===== src/rtl/cpu_regbank_pkg.sv =====
// cpu_regbank_pkg: shared types and constants for the CPU register bank
package cpu_regbank_pkg;
   typedef enum logic [1:0] {WR_NONE = 2'd0, WR_BYTE = 2'd1, WR_PAIR = 2'd2} wr_mode_e;
   typedef enum logic [1:0] {DUMP_IDLE = 2'd0, DUMP_SEND = 2'd1, DUMP_DONE = 2'd2} dump_state_e;
   localparam int FLAG_Z = 7;
   localparam int FLAG_N = 6;
   localparam int FLAG_H = 5;
   localparam int FLAG_C = 4;
   localparam int REG_B = 0;
   localparam int REG_C = 1;
   localparam int REG_D = 2;
   localparam int REG_E = 3;
   localparam int REG_H = 4;
   localparam int REG_L = 5;
   localparam int REG_A = 6;
   localparam int REG_SP_H = 8;
   localparam int REG_SP_L = 9;
   localparam int REG_PC_H = 10;
   localparam int REG_PC_L = 11;
endpackage


===== src/rtl/cpu_regbank_if.sv =====
// cpu_regbank_if: write/read/flag/step/shadow/dump bus of the register bank
interface cpu_regbank_if import cpu_regbank_pkg::*; #(parameter int DATA_W = 8, parameter int IDX_W = 4);
   wr_mode_e wr_mode;
   logic [IDX_W-1:0] wr_idx;
   logic [2*DATA_W-1:0] wr_data;
   logic [IDX_W-1:0] rd_idx1;
   logic [DATA_W-1:0] rd_hi1;
   logic [DATA_W-1:0] rd_lo1;
   logic [IDX_W-1:0] rd_idx2;
   logic [DATA_W-1:0] rd_hi2;
   logic [DATA_W-1:0] rd_lo2;
   logic [3:0] flag_mask;
   logic [3:0] flag_data;
   logic [7:0] flags;
   logic step_en;
   logic [IDX_W-1:0] step_idx;
   logic step_dec;
   logic shadow_save;
   logic shadow_restore;
   logic dump_start;
   logic dump_valid;
   logic dump_ready;
   logic [IDX_W-1:0] dump_idx;
   logic [DATA_W-1:0] dump_data;
   logic dump_busy;
   logic dump_done;
   modport master (
      output wr_mode, wr_idx, wr_data, rd_idx1, rd_idx2, flag_mask, flag_data,
             step_en, step_idx, step_dec, shadow_save, shadow_restore, dump_start, dump_ready,
      input  rd_hi1, rd_lo1, rd_hi2, rd_lo2, flags, dump_valid, dump_idx, dump_data, dump_busy, dump_done
   );
   modport slave (
      input  wr_mode, wr_idx, wr_data, rd_idx1, rd_idx2, flag_mask, flag_data,
             step_en, step_idx, step_dec, shadow_save, shadow_restore, dump_start, dump_ready,
      output rd_hi1, rd_lo1, rd_hi2, rd_lo2, flags, dump_valid, dump_idx, dump_data, dump_busy, dump_done
   );
endinterface


===== src/rtl/cpu_regbank_dump.sv =====
// cpu_regbank_dump: handshaked dump engine walking regs 0..NUM_REGS-1 then flags
module cpu_regbank_dump import cpu_regbank_pkg::*; #(
   parameter int DATA_W = 8,
   parameter int NUM_REGS = 12,
   parameter int IDX_W = 4
) (
   input  logic clk,
   input  logic rst,
   input  logic start,
   input  logic ready,
   input  logic [DATA_W-1:0] rd_data,
   output logic [IDX_W-1:0] rd_idx,
   output logic valid,
   output logic [IDX_W-1:0] idx,
   output logic [DATA_W-1:0] data,
   output logic busy,
   output logic done
);
   dump_state_e state, state_nxt;
   logic [IDX_W-1:0] ptr, ptr_nxt;
   always_ff @(posedge clk or posedge rst)
      if (rst) begin
         state <= DUMP_IDLE;
         ptr <= '0;
      end else begin
         state <= state_nxt;
         ptr <= ptr_nxt;
      end
   always_comb begin
      state_nxt = state == DUMP_IDLE ? (start ? DUMP_SEND : DUMP_IDLE) :
                  state == DUMP_SEND ? (ready && ptr == IDX_W'(NUM_REGS) ? DUMP_DONE : DUMP_SEND) : DUMP_IDLE;
      ptr_nxt = state == DUMP_SEND && ready ? ptr + IDX_W'(1) : state == DUMP_SEND ? ptr : '0;
   end
   assign rd_idx = ptr;
   assign valid = state == DUMP_SEND;
   assign idx = valid ? ptr : '0;
   assign data = valid ? rd_data : '0;
   assign busy = state != DUMP_IDLE;
   assign done = state == DUMP_DONE;
endmodule


===== src/rtl/cpu_regbank.sv =====
// cpu_regbank: byte/pair register file with flags, pair stepping, shadow bank and debug dump
module cpu_regbank import cpu_regbank_pkg::*; #(
   parameter int DATA_W = 8,
   parameter int NUM_REGS = 12,
   parameter int IDX_W = $clog2(NUM_REGS + 1),
   parameter int BYPASS = 1
) (
   input logic clk,
   input logic rst,
   cpu_regbank_if.slave bus
);
   logic [DATA_W-1:0] regs [NUM_REGS];
   logic [DATA_W-1:0] shadow [NUM_REGS];
   logic [DATA_W-1:0] wd [NUM_REGS];
   logic [DATA_W-1:0] view [NUM_REGS+1];
   logic [3:0] flag_r, shadow_flag;
   logic [NUM_REGS-1:0] we, step_sel;
   logic [2*DATA_W-1:0] step_pair, step_val;
   logic step_go;
   logic [IDX_W-1:0] wr_lo, dump_ptr;
   logic [DATA_W-1:0] dump_rdata;
   function automatic logic [IDX_W-1:0] hi_of(input logic [IDX_W-1:0] i);
      return i >= IDX_W'(NUM_REGS) ? IDX_W'(NUM_REGS) : i;
   endfunction
   function automatic logic [IDX_W-1:0] lo_of(input logic [IDX_W-1:0] i);
      return i >= IDX_W'(NUM_REGS) ? IDX_W'(NUM_REGS) : i == IDX_W'(NUM_REGS - 1) ? '0 : i + IDX_W'(1);
   endfunction
   assign wr_lo = lo_of(bus.wr_idx);
   always_comb begin
      we = '0;
      step_sel = '0;
      step_pair = '0;
      view[NUM_REGS] = '0;
      for (int r = 0; r < NUM_REGS; r++) begin
         we[r] = !bus.shadow_restore && bus.wr_idx < IDX_W'(NUM_REGS) &&
                 (((bus.wr_mode == WR_BYTE || bus.wr_mode == WR_PAIR) && bus.wr_idx == IDX_W'(r)) ||
                  (bus.wr_mode == WR_PAIR && wr_lo == IDX_W'(r)));
         wd[r] = bus.wr_mode == WR_PAIR && bus.wr_idx == IDX_W'(r) ? bus.wr_data[2*DATA_W-1:DATA_W] : bus.wr_data[DATA_W-1:0];
         view[r] = BYPASS != 0 && we[r] ? wd[r] : regs[r];
         step_sel[r] = bus.step_idx == IDX_W'(r) || bus.step_idx + IDX_W'(1) == IDX_W'(r);
         if (bus.step_idx == IDX_W'(r)) step_pair[2*DATA_W-1:DATA_W] = regs[r];
         if (bus.step_idx + IDX_W'(1) == IDX_W'(r)) step_pair[DATA_W-1:0] = regs[r];
      end
      step_go = bus.step_en && !bus.shadow_restore && !bus.step_idx[0] &&
                bus.step_idx < IDX_W'(NUM_REGS) && !(|(we & step_sel));
      step_val = bus.step_dec ? step_pair - (2*DATA_W)'(1) : step_pair + (2*DATA_W)'(1);
   end
   always_ff @(posedge clk or posedge rst)
      if (rst) begin
         regs <= '{default: '0};
         shadow <= '{default: '0};
         flag_r <= '0;
         shadow_flag <= '0;
      end else begin
         if (bus.shadow_restore) begin
            regs <= shadow;
            flag_r <= shadow_flag;
         end else begin
            for (int r = 0; r < NUM_REGS; r++)
               regs[r] <= we[r] ? wd[r] :
                          step_go && step_sel[r] ? (bus.step_idx == IDX_W'(r) ? step_val[2*DATA_W-1:DATA_W] : step_val[DATA_W-1:0]) :
                          regs[r];
            flag_r <= (bus.flag_data & bus.flag_mask) | (flag_r & ~bus.flag_mask);
         end
         if (bus.shadow_save && !bus.shadow_restore) begin
            shadow <= regs;
            shadow_flag <= flag_r;
         end
      end
   assign bus.rd_hi1 = view[hi_of(bus.rd_idx1)];
   assign bus.rd_lo1 = view[lo_of(bus.rd_idx1)];
   assign bus.rd_hi2 = view[hi_of(bus.rd_idx2)];
   assign bus.rd_lo2 = view[lo_of(bus.rd_idx2)];
   assign bus.flags = {flag_r, 4'b0000};
   assign dump_rdata = dump_ptr < IDX_W'(NUM_REGS) ? regs[dump_ptr] : DATA_W'({flag_r, 4'b0000});
   cpu_regbank_dump #(.DATA_W(DATA_W), .NUM_REGS(NUM_REGS), .IDX_W(IDX_W)) u_dump (
      .clk(clk),
      .rst(rst),
      .start(bus.dump_start),
      .ready(bus.dump_ready),
      .rd_data(dump_rdata),
      .rd_idx(dump_ptr),
      .valid(bus.dump_valid),
      .idx(bus.dump_idx),
      .data(bus.dump_data),
      .busy(bus.dump_busy),
      .done(bus.dump_done)
   );
endmodule


===== src/flat_wrapper.sv =====
// flat-port wrapper written by rule: the top's interface ports become plain ports
module cpu_regbank_flat import cpu_regbank_pkg::*;
#(
   parameter int DATA_W = 8,
   parameter int NUM_REGS = 12,
   parameter int IDX_W = $clog2(NUM_REGS + 1),
   parameter int BYPASS = 1
)
  (clk, rst, bus_wr_mode, bus_wr_idx, bus_wr_data, bus_rd_idx1, bus_rd_idx2, bus_flag_mask, bus_flag_data, bus_step_en, bus_step_idx, bus_step_dec, bus_shadow_save, bus_shadow_restore, bus_dump_start, bus_dump_ready, bus_rd_hi1, bus_rd_lo1, bus_rd_hi2, bus_rd_lo2, bus_flags, bus_dump_valid, bus_dump_idx, bus_dump_data, bus_dump_busy, bus_dump_done);
  cpu_regbank_if #(.DATA_W(DATA_W), .IDX_W(IDX_W)) bus_i ();
  input logic clk;
  input logic rst;
  input wire logic [$bits(bus_i.wr_mode)-1:0] bus_wr_mode;
  input wire logic [$bits(bus_i.wr_idx)-1:0] bus_wr_idx;
  input wire logic [$bits(bus_i.wr_data)-1:0] bus_wr_data;
  input wire logic [$bits(bus_i.rd_idx1)-1:0] bus_rd_idx1;
  input wire logic [$bits(bus_i.rd_idx2)-1:0] bus_rd_idx2;
  input wire logic [$bits(bus_i.flag_mask)-1:0] bus_flag_mask;
  input wire logic [$bits(bus_i.flag_data)-1:0] bus_flag_data;
  input wire logic [$bits(bus_i.step_en)-1:0] bus_step_en;
  input wire logic [$bits(bus_i.step_idx)-1:0] bus_step_idx;
  input wire logic [$bits(bus_i.step_dec)-1:0] bus_step_dec;
  input wire logic [$bits(bus_i.shadow_save)-1:0] bus_shadow_save;
  input wire logic [$bits(bus_i.shadow_restore)-1:0] bus_shadow_restore;
  input wire logic [$bits(bus_i.dump_start)-1:0] bus_dump_start;
  input wire logic [$bits(bus_i.dump_ready)-1:0] bus_dump_ready;
  output wire logic [$bits(bus_i.rd_hi1)-1:0] bus_rd_hi1;
  output wire logic [$bits(bus_i.rd_lo1)-1:0] bus_rd_lo1;
  output wire logic [$bits(bus_i.rd_hi2)-1:0] bus_rd_hi2;
  output wire logic [$bits(bus_i.rd_lo2)-1:0] bus_rd_lo2;
  output wire logic [$bits(bus_i.flags)-1:0] bus_flags;
  output wire logic [$bits(bus_i.dump_valid)-1:0] bus_dump_valid;
  output wire logic [$bits(bus_i.dump_idx)-1:0] bus_dump_idx;
  output wire logic [$bits(bus_i.dump_data)-1:0] bus_dump_data;
  output wire logic [$bits(bus_i.dump_busy)-1:0] bus_dump_busy;
  output wire logic [$bits(bus_i.dump_done)-1:0] bus_dump_done;
  assign bus_i.wr_mode = bus_wr_mode;
  assign bus_i.wr_idx = bus_wr_idx;
  assign bus_i.wr_data = bus_wr_data;
  assign bus_i.rd_idx1 = bus_rd_idx1;
  assign bus_i.rd_idx2 = bus_rd_idx2;
  assign bus_i.flag_mask = bus_flag_mask;
  assign bus_i.flag_data = bus_flag_data;
  assign bus_i.step_en = bus_step_en;
  assign bus_i.step_idx = bus_step_idx;
  assign bus_i.step_dec = bus_step_dec;
  assign bus_i.shadow_save = bus_shadow_save;
  assign bus_i.shadow_restore = bus_shadow_restore;
  assign bus_i.dump_start = bus_dump_start;
  assign bus_i.dump_ready = bus_dump_ready;
  assign bus_rd_hi1 = bus_i.rd_hi1;
  assign bus_rd_lo1 = bus_i.rd_lo1;
  assign bus_rd_hi2 = bus_i.rd_hi2;
  assign bus_rd_lo2 = bus_i.rd_lo2;
  assign bus_flags = bus_i.flags;
  assign bus_dump_valid = bus_i.dump_valid;
  assign bus_dump_idx = bus_i.dump_idx;
  assign bus_dump_data = bus_i.dump_data;
  assign bus_dump_busy = bus_i.dump_busy;
  assign bus_dump_done = bus_i.dump_done;
  cpu_regbank #(.DATA_W(DATA_W), .NUM_REGS(NUM_REGS), .IDX_W(IDX_W), .BYPASS(BYPASS)) u_core (.clk(clk), .rst(rst), .bus(bus_i));
endmodule

===== config.mk =====
export PLATFORM = asap7
export DESIGN_NAME = cpu_regbank_flat
export DESIGN_NICKNAME = d
export VERILOG_FILES = /design/src/rtl/cpu_regbank_pkg.sv /design/src/rtl/cpu_regbank_if.sv /design/src/rtl/cpu_regbank_dump.sv /design/src/rtl/cpu_regbank.sv /design/src/flat_wrapper.sv
export SDC_FILE = /design/constraint.sdc
export NUM_CORES = 1
export LEC_CHECK = 0
export BUFFER_PORTS_ARGS = -buffer_cell BUFx2_ASAP7_75t_R
export CAP_MARGIN = 20
export CORE_ASPECT_RATIO = 0.6
export CORE_UTILIZATION = 45
export CORNER = BC
export DETAILED_ROUTE_END_ITERATION = 6
export GPL_ROUTABILITY_DRIVEN = 1
export PLACE_DENSITY = 0.65
export SLEW_MARGIN = 40
export SYNTH_ARGS = -nofsm -noshare
export SYNTH_HDL_FRONTEND = slang
export SYNTH_SLANG_ARGS = --single-unit
export TNS_END_PERCENT = 50

===== constraint.sdc =====
# times in ps, capacitances in fF
create_clock -name clk -period 760 [get_ports clk]
set_input_delay 38 -clock clk [delete_from_list [all_inputs] [get_ports clk]]
set_output_delay 38 -clock clk [all_outputs]
set_load 1 [all_outputs]

===== asap7_excerpts/config.mk =====
# From asap7/config.mk (excerpt)
# A value set with ?= is a default, which the design's own settings replace.
export DONT_USE_CELLS          = *x1p*_ASAP7* *xp*_ASAP7*
export DONT_USE_CELLS          += SDF* ICG*
export IO_PLACER_H             ?= M4
export IO_PLACER_V             ?= M5
export MIN_ROUTING_LAYER       ?= M2
export MIN_CLK_ROUTING_LAYER   ?= M4
export MAX_ROUTING_LAYER       ?= M7

===== asap7_excerpts/tech.lef =====
# From asap7/lef/asap7_tech_1x_201209.lef (excerpt)
LAYER M1
  TYPE ROUTING ;
  DIRECTION VERTICAL ;
  PITCH 0.036 ;
  WIDTH 0.018 ;
END M1
LAYER M2
  TYPE ROUTING ;
  DIRECTION HORIZONTAL ;
  WIDTH 0.018 ;
  PITCH 0.045 0.036 ;
END M2
LAYER M3
  TYPE ROUTING ;
  DIRECTION VERTICAL ;
  PITCH 0.036 ;
  WIDTH 0.018 ;
END M3
LAYER M4
  TYPE ROUTING ;
  DIRECTION HORIZONTAL ;
  PITCH 0.048 ;
  WIDTH 0.024 ;
END M4
LAYER M5
  TYPE ROUTING ;
  DIRECTION VERTICAL ;
  PITCH 0.048 ;
  WIDTH 0.024 ;
END M5
LAYER M6
  TYPE ROUTING ;
  DIRECTION HORIZONTAL ;
  PITCH 0.064 ;
  WIDTH 0.032 ;
END M6
LAYER M7
  TYPE ROUTING ;
  DIRECTION VERTICAL ;
  PITCH 0.064 ;
  WIDTH 0.032 ;
  TYPE ROUTING ;
  DIRECTION VERTICAL ;
END M7
# From asap7/lef/asap7sc7p5t_28_R_1x_220121a.lef (excerpt)
SITE asap7sc7p5t
  CLASS CORE ;
  SIZE 0.054 BY 0.270 ;
END asap7sc7p5t

===== asap7_excerpts/setRC.tcl =====
# From asap7/setRC.tcl (excerpt)
# kohm/um and fF/um, for estimates until the routed wires are extracted.
set_layer_rc -layer M2 -resistance 4.62311E-02 -capacitance 1.84542E-01
set_layer_rc -layer M3 -resistance 3.63251E-02 -capacitance 1.53955E-01
set_layer_rc -layer M4 -resistance 2.03083E-02 -capacitance 1.89434E-01
set_layer_rc -layer M5 -resistance 1.93005E-02 -capacitance 1.71593E-01
set_layer_rc -layer M6 -resistance 1.18619E-02 -capacitance 1.76146E-01
set_layer_rc -layer M7 -resistance 1.25311E-02 -capacitance 1.47030E-01
set_wire_rc -signal -resistance 3.23151E-02 -capacitance 1.73323E-01
set_wire_rc -clock -resistance 5.13971E-02 -capacitance 1.44549E-01

===== asap7_excerpts/cells.lib =====
/* Excerpt of the cell library that the flow read, with its values unchanged. Cells: for some kinds
   of gate, the type with the most total area after synthesis of the first run. Some cells of the
   worst setup path after synthesis of the first run are included. Some of that path's arcs have
   their delay table, with only the index points near the path's slews and loads. Of an arc's
   conditions, only those that set its delay on the path are kept. The other tables are samples, cut
   to their first index points. All files have the units and conditions of the first. Everything
   else is left out. */
/* asap7/lib/NLDM/asap7sc7p5t_AO_RVT_FF_nldm_211120.lib.gz */
library (asap7sc7p5t_AO_RVT_FF_nldm_211120) {
  delay_model : table_lookup;
  capacitive_load_unit (1,ff);
  leakage_power_unit : "1pW";
  time_unit : "1ps";
  voltage_unit : "1V";
  nom_temperature : 0;
  nom_voltage : 0.77;
  operating_conditions (PVT_0P77V_0C) {
    process : 1;
    temperature : 0;
    voltage : 0.77;
  }
  lu_table_template (delay_template_7x7_x1) {
    variable_1 : input_net_transition;
    variable_2 : total_output_net_capacitance;
  }
  power_lut_template (power_template_7x7_x1) {
    variable_1 : input_transition_time;
    variable_2 : total_output_net_capacitance;
  }
  cell (AO21x1_ASAP7_75t_R) {
    area : 0.08748;
    leakage_power () {
      value : 82.0151;
    }
    pin (Y) {
      direction : output;
      function : "(A1 * A2) + (B)";
      max_capacitance : 46.08;
      internal_power () {
        related_pin : "B";
        when : "(!A1 * !A2)";
        rise_power (power_template_7x7_x1) {
          index_1 ("5, 10");
          index_2 ("0.72, 1.44, 2.88");
          values ( \
            "0.124563, 0.130423, 0.135505", \
            "0.118582, 0.123404, 0.128664" \
          );
        }
      }
    }
    pin (A1) {
      direction : input;
      capacitance : 0.620008;
      rise_capacitance : 0.620008;
      fall_capacitance : 0.611597;
    }
    pin (A2) {
      direction : input;
      capacitance : 0.634173;
      rise_capacitance : 0.634173;
      fall_capacitance : 0.634001;
    }
    pin (B) {
      direction : input;
      capacitance : 0.634463;
      rise_capacitance : 0.626818;
      fall_capacitance : 0.634463;
    }
  }
  cell (AO221x1_ASAP7_75t_R) {
    area : 0.1458;
    pin (Y) {
      direction : output;
      function : "(A1 * A2) + (B1 * B2) + (C)";
      max_capacitance : 46.08;
      timing () {
        related_pin : "A2";
        timing_sense : positive_unate;
        timing_type : combinational;
        when : "(A1 * B1 * !B2 * !C)";
        cell_fall (delay_template_7x7_x1) {
          index_1 ("10, 20");
          index_2 ("0.72, 1.44, 2.88");
          values ( \
            "22.137, 24.7101, 28.9707", \
            "23.9489, 26.5192, 30.7742" \
          );
        }
      }
    }
    pin (A1) {
      direction : input;
      capacitance : 0.524398;
      rise_capacitance : 0.51688;
      fall_capacitance : 0.524398;
    }
    pin (A2) {
      direction : input;
      capacitance : 0.490212;
      rise_capacitance : 0.487368;
      fall_capacitance : 0.490212;
    }
    pin (B1) {
      direction : input;
      capacitance : 0.570435;
      rise_capacitance : 0.570421;
      fall_capacitance : 0.570435;
    }
    pin (B2) {
      direction : input;
      capacitance : 0.537586;
      rise_capacitance : 0.537586;
      fall_capacitance : 0.532511;
    }
    pin (C) {
      direction : input;
      capacitance : 0.534412;
      rise_capacitance : 0.526688;
      fall_capacitance : 0.534412;
    }
  }
}
/* asap7/lib/NLDM/asap7sc7p5t_INVBUF_RVT_FF_nldm_220122.lib.gz */
library (asap7sc7p5t_INVBUF_RVT_FF_nldm_211120) {
  lu_table_template (delay_template_7x7_x1) {
    variable_1 : input_net_transition;
    variable_2 : total_output_net_capacitance;
  }
  cell (BUFx3_ASAP7_75t_R) {
    area : 0.08748;
    pin (Y) {
      direction : output;
      function : "A";
      max_capacitance : 92.16;
      timing () {
        related_pin : "A";
        timing_sense : positive_unate;
        timing_type : combinational;
        cell_fall (delay_template_7x7_x1) {
          index_1 ("5, 10, 20");
          index_2 ("2.88, 5.76, 11.52");
          values ( \
            "13.7857, 16.5021, 21.2998", \
            "15.4008, 18.1104, 22.91", \
            "18.4813, 21.196, 26.0084" \
          );
        }
      }
    }
    pin (A) {
      direction : input;
      capacitance : 0.693513;
      rise_capacitance : 0.693366;
      fall_capacitance : 0.693513;
    }
  }
  cell (INVx1_ASAP7_75t_R) {
    area : 0.04374;
    pin (Y) {
      direction : output;
      function : "!A";
      max_capacitance : 46.08;
      timing () {
        related_pin : "A";
        timing_sense : negative_unate;
        timing_type : combinational;
        cell_rise (delay_template_7x7_x1) {
          index_1 ("10, 20, 40, 80");
          index_2 ("1.44, 2.88, 5.76");
          values ( \
            "8.77241, 12.5882, 20.1878", \
            "11.5546, 16.0743, 23.6779", \
            "15.3862, 21.4407, 30.6086", \
            "20.7902, 28.861, 41.2033" \
          );
        }
      }
    }
    pin (A) {
      direction : input;
      capacitance : 0.683716;
      rise_capacitance : 0.683678;
      fall_capacitance : 0.683716;
    }
  }
}
/* asap7/lib/NLDM/asap7sc7p5t_OA_RVT_FF_nldm_211120.lib.gz */
library (asap7sc7p5t_OA_RVT_FF_nldm_211120) {
  cell (OA211x2_ASAP7_75t_R) {
    area : 0.11664;
    leakage_power () {
      value : 109.87;
    }
    pin (Y) {
      direction : output;
      function : "(A1 * B * C) + (A2 * B * C)";
      max_capacitance : 92.16;
    }
    pin (A1) {
      direction : input;
      capacitance : 0.541166;
      rise_capacitance : 0.536639;
      fall_capacitance : 0.541166;
    }
    pin (A2) {
      direction : input;
      capacitance : 0.570419;
      rise_capacitance : 0.570067;
      fall_capacitance : 0.570419;
    }
    pin (B) {
      direction : input;
      capacitance : 0.437017;
      rise_capacitance : 0.437017;
      fall_capacitance : 0.430291;
    }
    pin (C) {
      direction : input;
      capacitance : 0.447261;
      rise_capacitance : 0.447261;
      fall_capacitance : 0.439142;
    }
  }
}
/* asap7/lib/NLDM/asap7sc7p5t_SIMPLE_RVT_FF_nldm_211120.lib.gz */
library (asap7sc7p5t_SIMPLE_RVT_FF_nldm_250407) {
  lu_table_template (delay_template_7x7) {
    variable_1 : input_net_transition;
    variable_2 : total_output_net_capacitance;
  }
  cell (AND2x2_ASAP7_75t_R) {
    area : 0.08748;
    pin (Y) {
      direction : output;
      function : "(A * B)";
      max_capacitance : 92.16;
      timing () {
        related_pin : "B";
        timing_sense : positive_unate;
        timing_type : combinational;
        cell_fall (delay_template_7x7) {
          index_1 ("5, 10");
          index_2 ("1.44, 2.88, 5.76, 11.52");
          values ( \
            "13.9294, 16.1726, 19.993, 26.9498", \
            "15.5715, 17.8149, 21.6388, 28.6146" \
          );
        }
      }
    }
    pin (A) {
      direction : input;
      capacitance : 0.565527;
      rise_capacitance : 0.565527;
      fall_capacitance : 0.554236;
    }
    pin (B) {
      direction : input;
      capacitance : 0.577011;
      rise_capacitance : 0.576139;
      fall_capacitance : 0.577011;
    }
  }
  cell (XNOR2x2_ASAP7_75t_R) {
    area : 0.16038;
    pin (Y) {
      direction : output;
      function : "(A * B) + (!A * !B)";
      max_capacitance : 92.16;
      timing () {
        related_pin : "A";
        timing_sense : negative_unate;
        timing_type : combinational;
        when : "!B";
        cell_fall (delay_template_7x7) {
          index_1 ("10, 20");
          index_2 ("1.44, 2.88, 5.76");
          values ( \
            "25.8455, 28.4222, 32.6686", \
            "28.2334, 30.7988, 35.0457" \
          );
        }
      }
    }
    pin (A) {
      direction : input;
      capacitance : 1.08224;
      rise_capacitance : 1.07583;
      fall_capacitance : 1.08224;
    }
    pin (B) {
      direction : input;
      capacitance : 1.01434;
      rise_capacitance : 1.01434;
      fall_capacitance : 0.918217;
    }
  }
}
/* asap7/lib/NLDM/asap7sc7p5t_SEQ_RVT_FF_nldm_220123.lib */
library (asap7sc7p5t_SEQ_RVT_FF_nldm_220123) {
  power_lut_template (passive_power_template_7x1) {
    variable_1 : input_transition_time;
  }
  cell (DFFASRHQNx1_ASAP7_75t_R) {
    area : 0.37908;
    leakage_power () {
      value : 190.671;
    }
    pin (QN) {
      direction : output;
      function : "IQN";
      max_capacitance : 46.08;
    }
    pin (CLK) {
      direction : input;
      capacitance : 0.503152;
      rise_capacitance : 0.503152;
      fall_capacitance : 0.502958;
      internal_power () {
        when : "(!D * !RESETN * !SETN * !QN)";
        rise_power (passive_power_template_7x1) {
          index_1 ("5, 10, 20");
          values ( \
            "0.3345, 0.32966, 0.324972" \
          );
        }
      }
    }
    pin (D) {
      direction : input;
      capacitance : 0.623429;
      rise_capacitance : 0.623429;
      fall_capacitance : 0.620511;
    }
    pin (RESETN) {
      direction : input;
      capacitance : 0.802909;
      rise_capacitance : 0.802909;
      fall_capacitance : 0.800303;
    }
    pin (SETN) {
      direction : input;
      capacitance : 1.16446;
      rise_capacitance : 1.16211;
      fall_capacitance : 1.16446;
    }
    ff (IQN,IQNN) {
      clear : "!SETN";
      clocked_on : "CLK";
      next_state : "!D";
      preset : "!RESETN";
    }
  }
}

* The excerpt's cells in the synthesized netlist of the first run *
cells by type
  cell type                      number  total area (sq um)
  DFFASRHQNx1                    206     78.090
  AO21x1                         375     32.805
  OA211x2                        189     22.045
  AND2x2                         149     13.035
  AO221x1                        88      12.830
  INVx1                          163     7.130
  XNOR2x2                        23      3.689
  BUFx3                          28      2.449
  types not in the excerpt (41)  1510    154.067
  total                          2731    326.140

* Worst setup path after synthesis of the first run, arc by arc *
OpenSTA, ideal clock, no wires.

start of the path
  kind = input-to-reg
  arrival at the input port = 38.0 ps

arc by arc
  cell type  timing arc  edge in and out  slew at the input (ps)  fanout  load (fF)  cell delay (ps)  arrival at the output (ps)
  BUFx3      A -> Y      fall -> fall     0.0                     10      6.78       15.7             53.7
  BUFx3      A -> Y      fall -> fall     14.4                    10      7.07       20.5             74.3
  BUFx2      A -> Y      fall -> fall     14.9                    10      6.37       23.3             97.6
  OR4x1      B -> Y      fall -> fall     18.8                    1       1.09       28.0             125.7
  AOI21x1    A2 -> Y     fall -> rise     12.2                    1       1.05       10.1             135.7
  NOR2x1     A -> Y      rise -> fall     15.4                    1       0.58       9.3              145.0
  AND2x2     B -> Y      fall -> fall     9.5                     5       4.25       19.5             164.5
  BUFx2      A -> Y      fall -> fall     14.2                    10      10.41      27.9             192.4
  INVx1      A -> Y      fall -> rise     28.5                    1       2.24       16.1             208.5
  FAx1       B -> CON    rise -> fall     20.2                    2       1.54       20.0             228.5
  OA21x2     A1 -> Y     fall -> fall     26.0                    3       3.41       24.6             253.0
  OAI21x1    A1 -> Y     fall -> rise     13.2                    5       4.61       20.2             273.2
  AO21x1     A1 -> Y     rise -> rise     32.6                    1       1.08       17.1             290.3
  XNOR2x2    A -> Y      rise -> fall     10.3                    2       1.10       25.3             315.6
  BUFx2      A -> Y      fall -> fall     7.8                     10      5.33       19.7             335.3
  AO221x1    A2 -> Y     fall -> fall     16.3                    1       1.09       24.6             359.9
  AOI21x1    A2 -> Y     fall -> rise     10.6                    1       0.62       8.6              368.5

at the end point
  arrival time = 368.5 ps
  data required time = 744.9 ps
  slack = 376.4 ps

==> results.json, run 1 <==
{
  "timing.rr.start": "u_core.regs[56]",
  "synth_cell_type_count": 49,
  "cts-root-buf": "BUFx8",
  "track_usage_pct": 18.9,
  "wl_m4_mm": 3.66,
  "async_reset_ff_share_pct": 100,
  "ir_drop_mv": 2.42,
  "initial_core_util_pct": 45.8,
  "setup_viol": 0,
  "portBuffers": 100,
  "critPathLaunchType": "input port",
  "worstMarginPinSlew_ps": 177,
  "worstSkewPairLatency_ps": 72,
  "wl_mm": 13.9,
  "reg2reg_depth": 13,
  "synth_area_um2": 326,
  "clockBufferDepth": 3,
  "grt.overflow.total": 0,
  "ios": 105,
  "status": "finished, final reports clean",
  "crit_path_max_fanout": 39,
  "first_pass_iters": 7,
  "drive_gt1_share_pct": 28.8,
  "yosysWarningCount": 1,
  "htree_levels": 1,
  "cts_buffers": 12,
  "arrival_ps": 570,
  "die_x_um": 36.8,
  "max_freq_mhz": 1950,
  "end_kind": "register",
  "p_leak_nw": 185,
  "power_mw": 2.77,
  "avgSynthCellArea_um2": 0.119,
  "grt_pass1_wl_mm": 18.8,
  "antennaDiodeCount": 0,
  "ys_seq_area_share_pct": 23.9,
  "cts_resized": 0,
  "wire_per_inst_um": 4.59,
  "slew_headroom_pct": 44.7,
  "post_dp_cell_area_um2": 331,
  "highest_layer": "M7",
  "filler_cell_count": 3731,
  "cts-hold-fix-buffers": 12,
  "period_share_pct": 67.4,
  "startpoint": "bus_step_idx[3]",
  "holdCritPathClass": "in2async",
  "wl_m3_mm": 5.49,
  "hold_violations": 0,
  "cts_sinks": 206,
  "area_growth_pct": 3.78,
  "ys_ff_latch": 206,
  "critPathKind": "in2reg",
  "drc": 0,
  "dp_hpwl_mm": 10.5,
  "syn_inst": 2731,
  "skew_ps": 11.9,
  "cts_tree": "built",
  "setup_ws_ps": 248,
  "core_area_um2": 712,
  "synth-main-ff-cell": "DFFASRHQNx1",
  "rsz0062_at_grt": "no",
  "clk_pin_slew_ps": 15,
  "post-cts-setup-buffer-count": 0,
  "fp.dieArea_um2": 840,
  "fin_setup_tns_ps": 0,
  "ant_nets": 0,
  "num_rows": 76,
  "max-cap-violations": 0,
  "fin_crit_ps": 512,
  "initialDrtViolationCount": 1287,
  "die_h_um": 22.9,
  "grt_pass1_vias": 26128,
  "grt_max_degree": 85,
  "m2_length_mm": 4.19,
  "gp_congestion": 0.769,
  "pre_cts_ws_ps": 219,
  "worst_ep_required_time_ps": 818,
  "finalMaxSlewViolations": 0,
  "postLayoutCellArea_um2": 338,
  "vias": 32956,
  "vias_per_cell": 10.9,
  "fin_nets": 2886,
  "power.density_nw_per_um2": 8180
}
flip-flops by register name, summed over array words and instances (netlist names):
register	cells
u_core.shadow_flag	4
u_core.u_dump.state	2
u_core.regs	96
u_core.flag_r	4
u_core.shadow	96
u_core.u_dump.rd_idx	4
cell families after synthesis:
family / synth area share, %
AO/OA/AOI/OAI: 43.5
XOR/XNOR: 1.59
adder cells (fa/ha/maj): 0.0626
buffers and inverters: 8.43
flip-flops: 23.9
other: 0.0268
AND/OR/NAND/NOR: 22.4
metal layers:
layer  up-vias  GRT usage (%)
M2       17303           43.1
M6           6          0.454
M5         106           3.21
M3        4841           31.2
M1       10031              -
M7           -              0
M4         669           16.3
cell type report:
| type | instances | area [um^2] | area share, % |
|---|---|---|---|
| clock inverter | 5 | 0.452 | 0.134 |
| inverter | 167 | 7.42 | 2.19 |
| clock buffer | 15 | 4.20 | 1.24 |
| tap | 191 | 5.57 | 1.65 |
| multi-input combinational | 2094 | 221 | 65.2 |
| sequential | 206 | 78.1 | 23.1 |
| timing repair buffer | 144 | 13.0 | 3.84 |
| tie | 210 | 9.19 | 2.71 |
cells in the mapped netlist, types with 3 or more instances:
cell type    count  area share [%]
XOR2x2           5            0.25
OAI21x1         47             1.7
NOR2x2           6            0.27
AO21x1         375              10
OA222x2          9            0.48
AO222x2         18            0.97
INVx2            3           0.054
XNOR2x2         23             1.1
OAI22x1         10            0.45
AO221x1         88             3.9
DFFASRHQNx1    206              24
OA22x2          32             1.4
OR4x1           31            0.97
AND5x1           3            0.11
AND3x1          88             2.4
NAND2x2          4            0.18
AOI21x1        177             6.3
AOI211x1        22             1.2
OA21x2         127             4.0
OR3x1           85             2.3
BUFx6f           7            0.31
BUFx3           28            0.75
AO22x1          59             2.4
OR2x2           73             2.0
AND2x2         149             4.0
OA211x2        189             6.8
AOI22x1         31             1.4
XNOR2x1          3            0.16
OR5x1            3            0.11
BUFx2          225             5.0
NAND2x1        244             6.5
NOR2x1         104             2.8
OA33x2           6            0.27
AOI221x1         3            0.19
INVx1          163             2.2
AND4x1          15            0.47
AO32x1          52             1.9
worst paths after layout:
| kind | to | slack (ps) |
|---|---|---|
| min in group clk | u_core.u_dump.rd_idx[0] | 6 |
| max reg2reg | u_core.regs[78] | 329 |
| max | u_core.regs[64] | 248 |
| min reg2reg | u_core.regs[49] | 38 |
| min | u_core.regs[5] | 4 |
| max in group asynchronous | u_core.shadow[67] | 594 |
per-stage QoR:
step                      util, %  hold slack (ps)  cells
after global placement       46.3             38.1   2987
after detailed placement     46.5             38.5   2995
after floorplan                 -             36.7   2939
after CTS                    47.3             4.35   3027
final                        47.5             4.39   3032
after global routing         47.5             5.34   3032
layout by cell type, fill, tap and decap left out, drive strengths merged, types with 88 or more instances in the layout:
cell type,count
AO21,375
AO221,88
INV,172
AND2,151
OA211,189
NOR2,110
OA21,127
TIEHI,206
NAND2,248
AND3,88
DFFASRHQN,206
AOI21,177
BUF,159
report_power, final:
part	internal [mW]	switching (mW)
Combinational	0.742	0.875
Clock	0.160	0.161
Sequential	0.583	0.247
critical path, stage by stage:
cell,delay [ps]
BUFx2,45
INVx1,92
AND4x1,70
AOI221x1,27
AND2x2,43
INVx1,22
FAx1,25
OA21x2,29
OAI21x1,24
XOR2x1,51
OA211x2,35
NOR2x1,10
AO221x1,22
No activity file was read; power rests on OpenSTA's default activity.
==> inputs of run 2 (changes only) <==
- PLACE_DENSITY: 0.65 -> 0.68
- clock period: 760 -> 440 ps (I/O delays scaled with it)
==> results.json, run 2 (synthesis results as in run 1) <==
{
  "status": "finished, violations left",
  "violations": "hold timing",
  "wl_mm": 14.3,
  "whs_ps": -0.761,
  "core_area_um2": 712,
  "ios": 105,
  "clock_power_share_pct": 11.2,
  "post-cts-setup-buffer-count": 0,
  "grt_pass1_wl_mm": 19.3,
  "critPathKind": "reg2out",
  "area_growth_pct": 6.23,
  "slew_headroom_pct": 47.9,
  "first_pass_iters": 6,
  "drive_gt1_share_pct": 31.3,
  "worst_path_most_repeated_cell": "INVx1",
  "cts_tree": "built",
  "p_leak_nw": 192,
  "ir_drop_mv": 4.60,
  "worstSkewPairLatency_ps": 69,
  "worstMarginPinSlew_ps": 167,
  "max_stage_delay_ps": 92,
  "track_usage_pct": 19.4,
  "r2r_end": "u_core.regs[86]",
  "dp_hpwl_mm": 10.9,
  "largest_registers": "u_core.regs (96), u_core.shadow (96)",
  "fin_setup_tns_ps": 0,
  "clk_pin_slew_ps": 17,
  "skew_ps": 8.68,
  "cts_sinks": 206,
  "path_buf_inv": 3,
  "layout_common_cells": "AO21x1, NAND2x1, DFFASRHQNx1, TIEHIx1, OA211x2",
  "cts-root-buf": "BUFx8",
  "slowest_stage": "INVx1",
  "num_rows": 76,
  "ant_nets": 0,
  "fin_nets": 2987,
  "arrival_ps": 399,
  "p_sw_mw": 2.31,
  "cts_buffers": 13,
  "initialDrtViolationCount": 1393,
  "grt.overflow.total": 0,
  "end_kind": "primary output",
  "crit_path_max_fanout": 22,
  "gp_congestion": 0.776,
  "fp.dieArea_um2": 840,
  "fin_crit_ps": 421,
  "rsz0062_at_grt": "no",
  "pwr-share-seq_pct": 27.8,
  "initial_core_util_pct": 45.8,
  "timing.rr.start": "u_core.regs[92]",
  "crit_family": "buffers and inverters",
  "period_share_pct": 95.7,
  "antennaDiodeCount": 0,
  "vias_per_cell": 10.8,
  "layout_commonest_cell": "AO21x1",
  "cts_resized": 0,
  "die_x_um": 36.8,
  "finalMaxSlewViolations": 0,
  "critPathLaunchType": "register",
  "drc": 0,
  "portBuffers": 100,
  "switching_share_pct": 47.1,
  "htree_levels": 1,
  "path_cells": "INVx1 > NAND2x1 > OA22x2 > OA211x2 > INVx1 > AO32x1 > AND2x2 > BUFx2",
  "hold_violations": 1,
  "wire_per_inst_um": 4.57,
  "vias": 33890,
  "power_mw": 4.92,
  "grt_pass1_vias": 26678,
  "setup_viol": 0,
  "max_freq_mhz": 2380,
  "p_int_mw": 2.60,
  "pwr-share-comb_pct": 61.0,
  "timing.reg2reg.setup_slack_ps": 33,
  "clockBufferDepth": 3,
  "power.density_nw_per_um2": 14200,
  "holdCritPathClass": "in2async",
  "grt_max_degree": 72,
  "die_h_um": 22.9,
  "worst_ep_required_time_ps": 418,
  "max-cap-violations": 0,
  "startpoint": "u_core.u_dump.rd_idx[1]",
  "reg2reg_depth": 12
}
-- run 2: area by class of cell --
| class | instances | area (um^2) |
|---|---|---|
| fill | 3727 | 366 |
| multi-input combinational | 2094 | 221 |
| sequential | 206 | 78.1 |
| timing repair buffer | 244 | 20.7 |
| tie | 210 | 9.19 |
| inverter | 167 | 7.42 |
| tap | 191 | 5.57 |
| clock buffer | 15 | 3.98 |
| clock inverter | 6 | 1.02 |
-- run 2: worst max path at each step --
stage / to / depth (start not counted)
after floorplan: u_core.flag_r[0] / 1
after global routing: bus_dump_data[1] / 8
after CTS: bus_dump_data[1] / 8
after detailed placement: u_core.regs[38] / 14
after global placement: u_core.regs[38] / 15
final: bus_dump_data[1] / 8
-- run 2: layer usage --
metal,GRT usage [%],routed length [um]
M2,42.9,4040
M4,19.5,4080
M7,0,2
M5,3.12,508
M3,31.1,5480
M6,0.688,197
-- run 2: tightest hold or removal path, stage by stage --
cell and delay [ps]:
BUFx2 10, BUFx2 12, BUFx2 12, BUFx2 13, INVx3 21
-- run 2: stage by stage --
stage	utilization, %	area [um^2]	worst slack, ps	hold slack (ps)	std cells
floorplan	-	335	28.1	26.4	2939
global placement	47.5	339	27.5	38.2	3085
detailed placement	47.5	339	23.0	38.7	3085
CTS	48.5	345	27.2	0.0702	3129
global route	48.6	346	13.3	1.33	3133
finish	48.6	346	19.0	-0.761	3133
-- run 2: repair_timing --
| item | CTS | global route |
|---|---|---|
| hold buffers | 23 | 1 |
| hold endpoints to repair | 41 | 23 |
| endpoints found under the setup margin | 0 | 0 |
-- run 2: power groups by stage --
stage / Combinational [mW] / Sequential (mW) / Clock (mW)
after floorplan: 2.26 / 1.26 / 0
after global routing: 3.01 / 1.36 / 0.570
after detailed placement: 2.86 / 1.35 / 0
final: 3.00 / 1.37 / 0.552
after global placement: 2.84 / 1.36 / 0
after CTS: 2.88 / 1.34 / 0.547
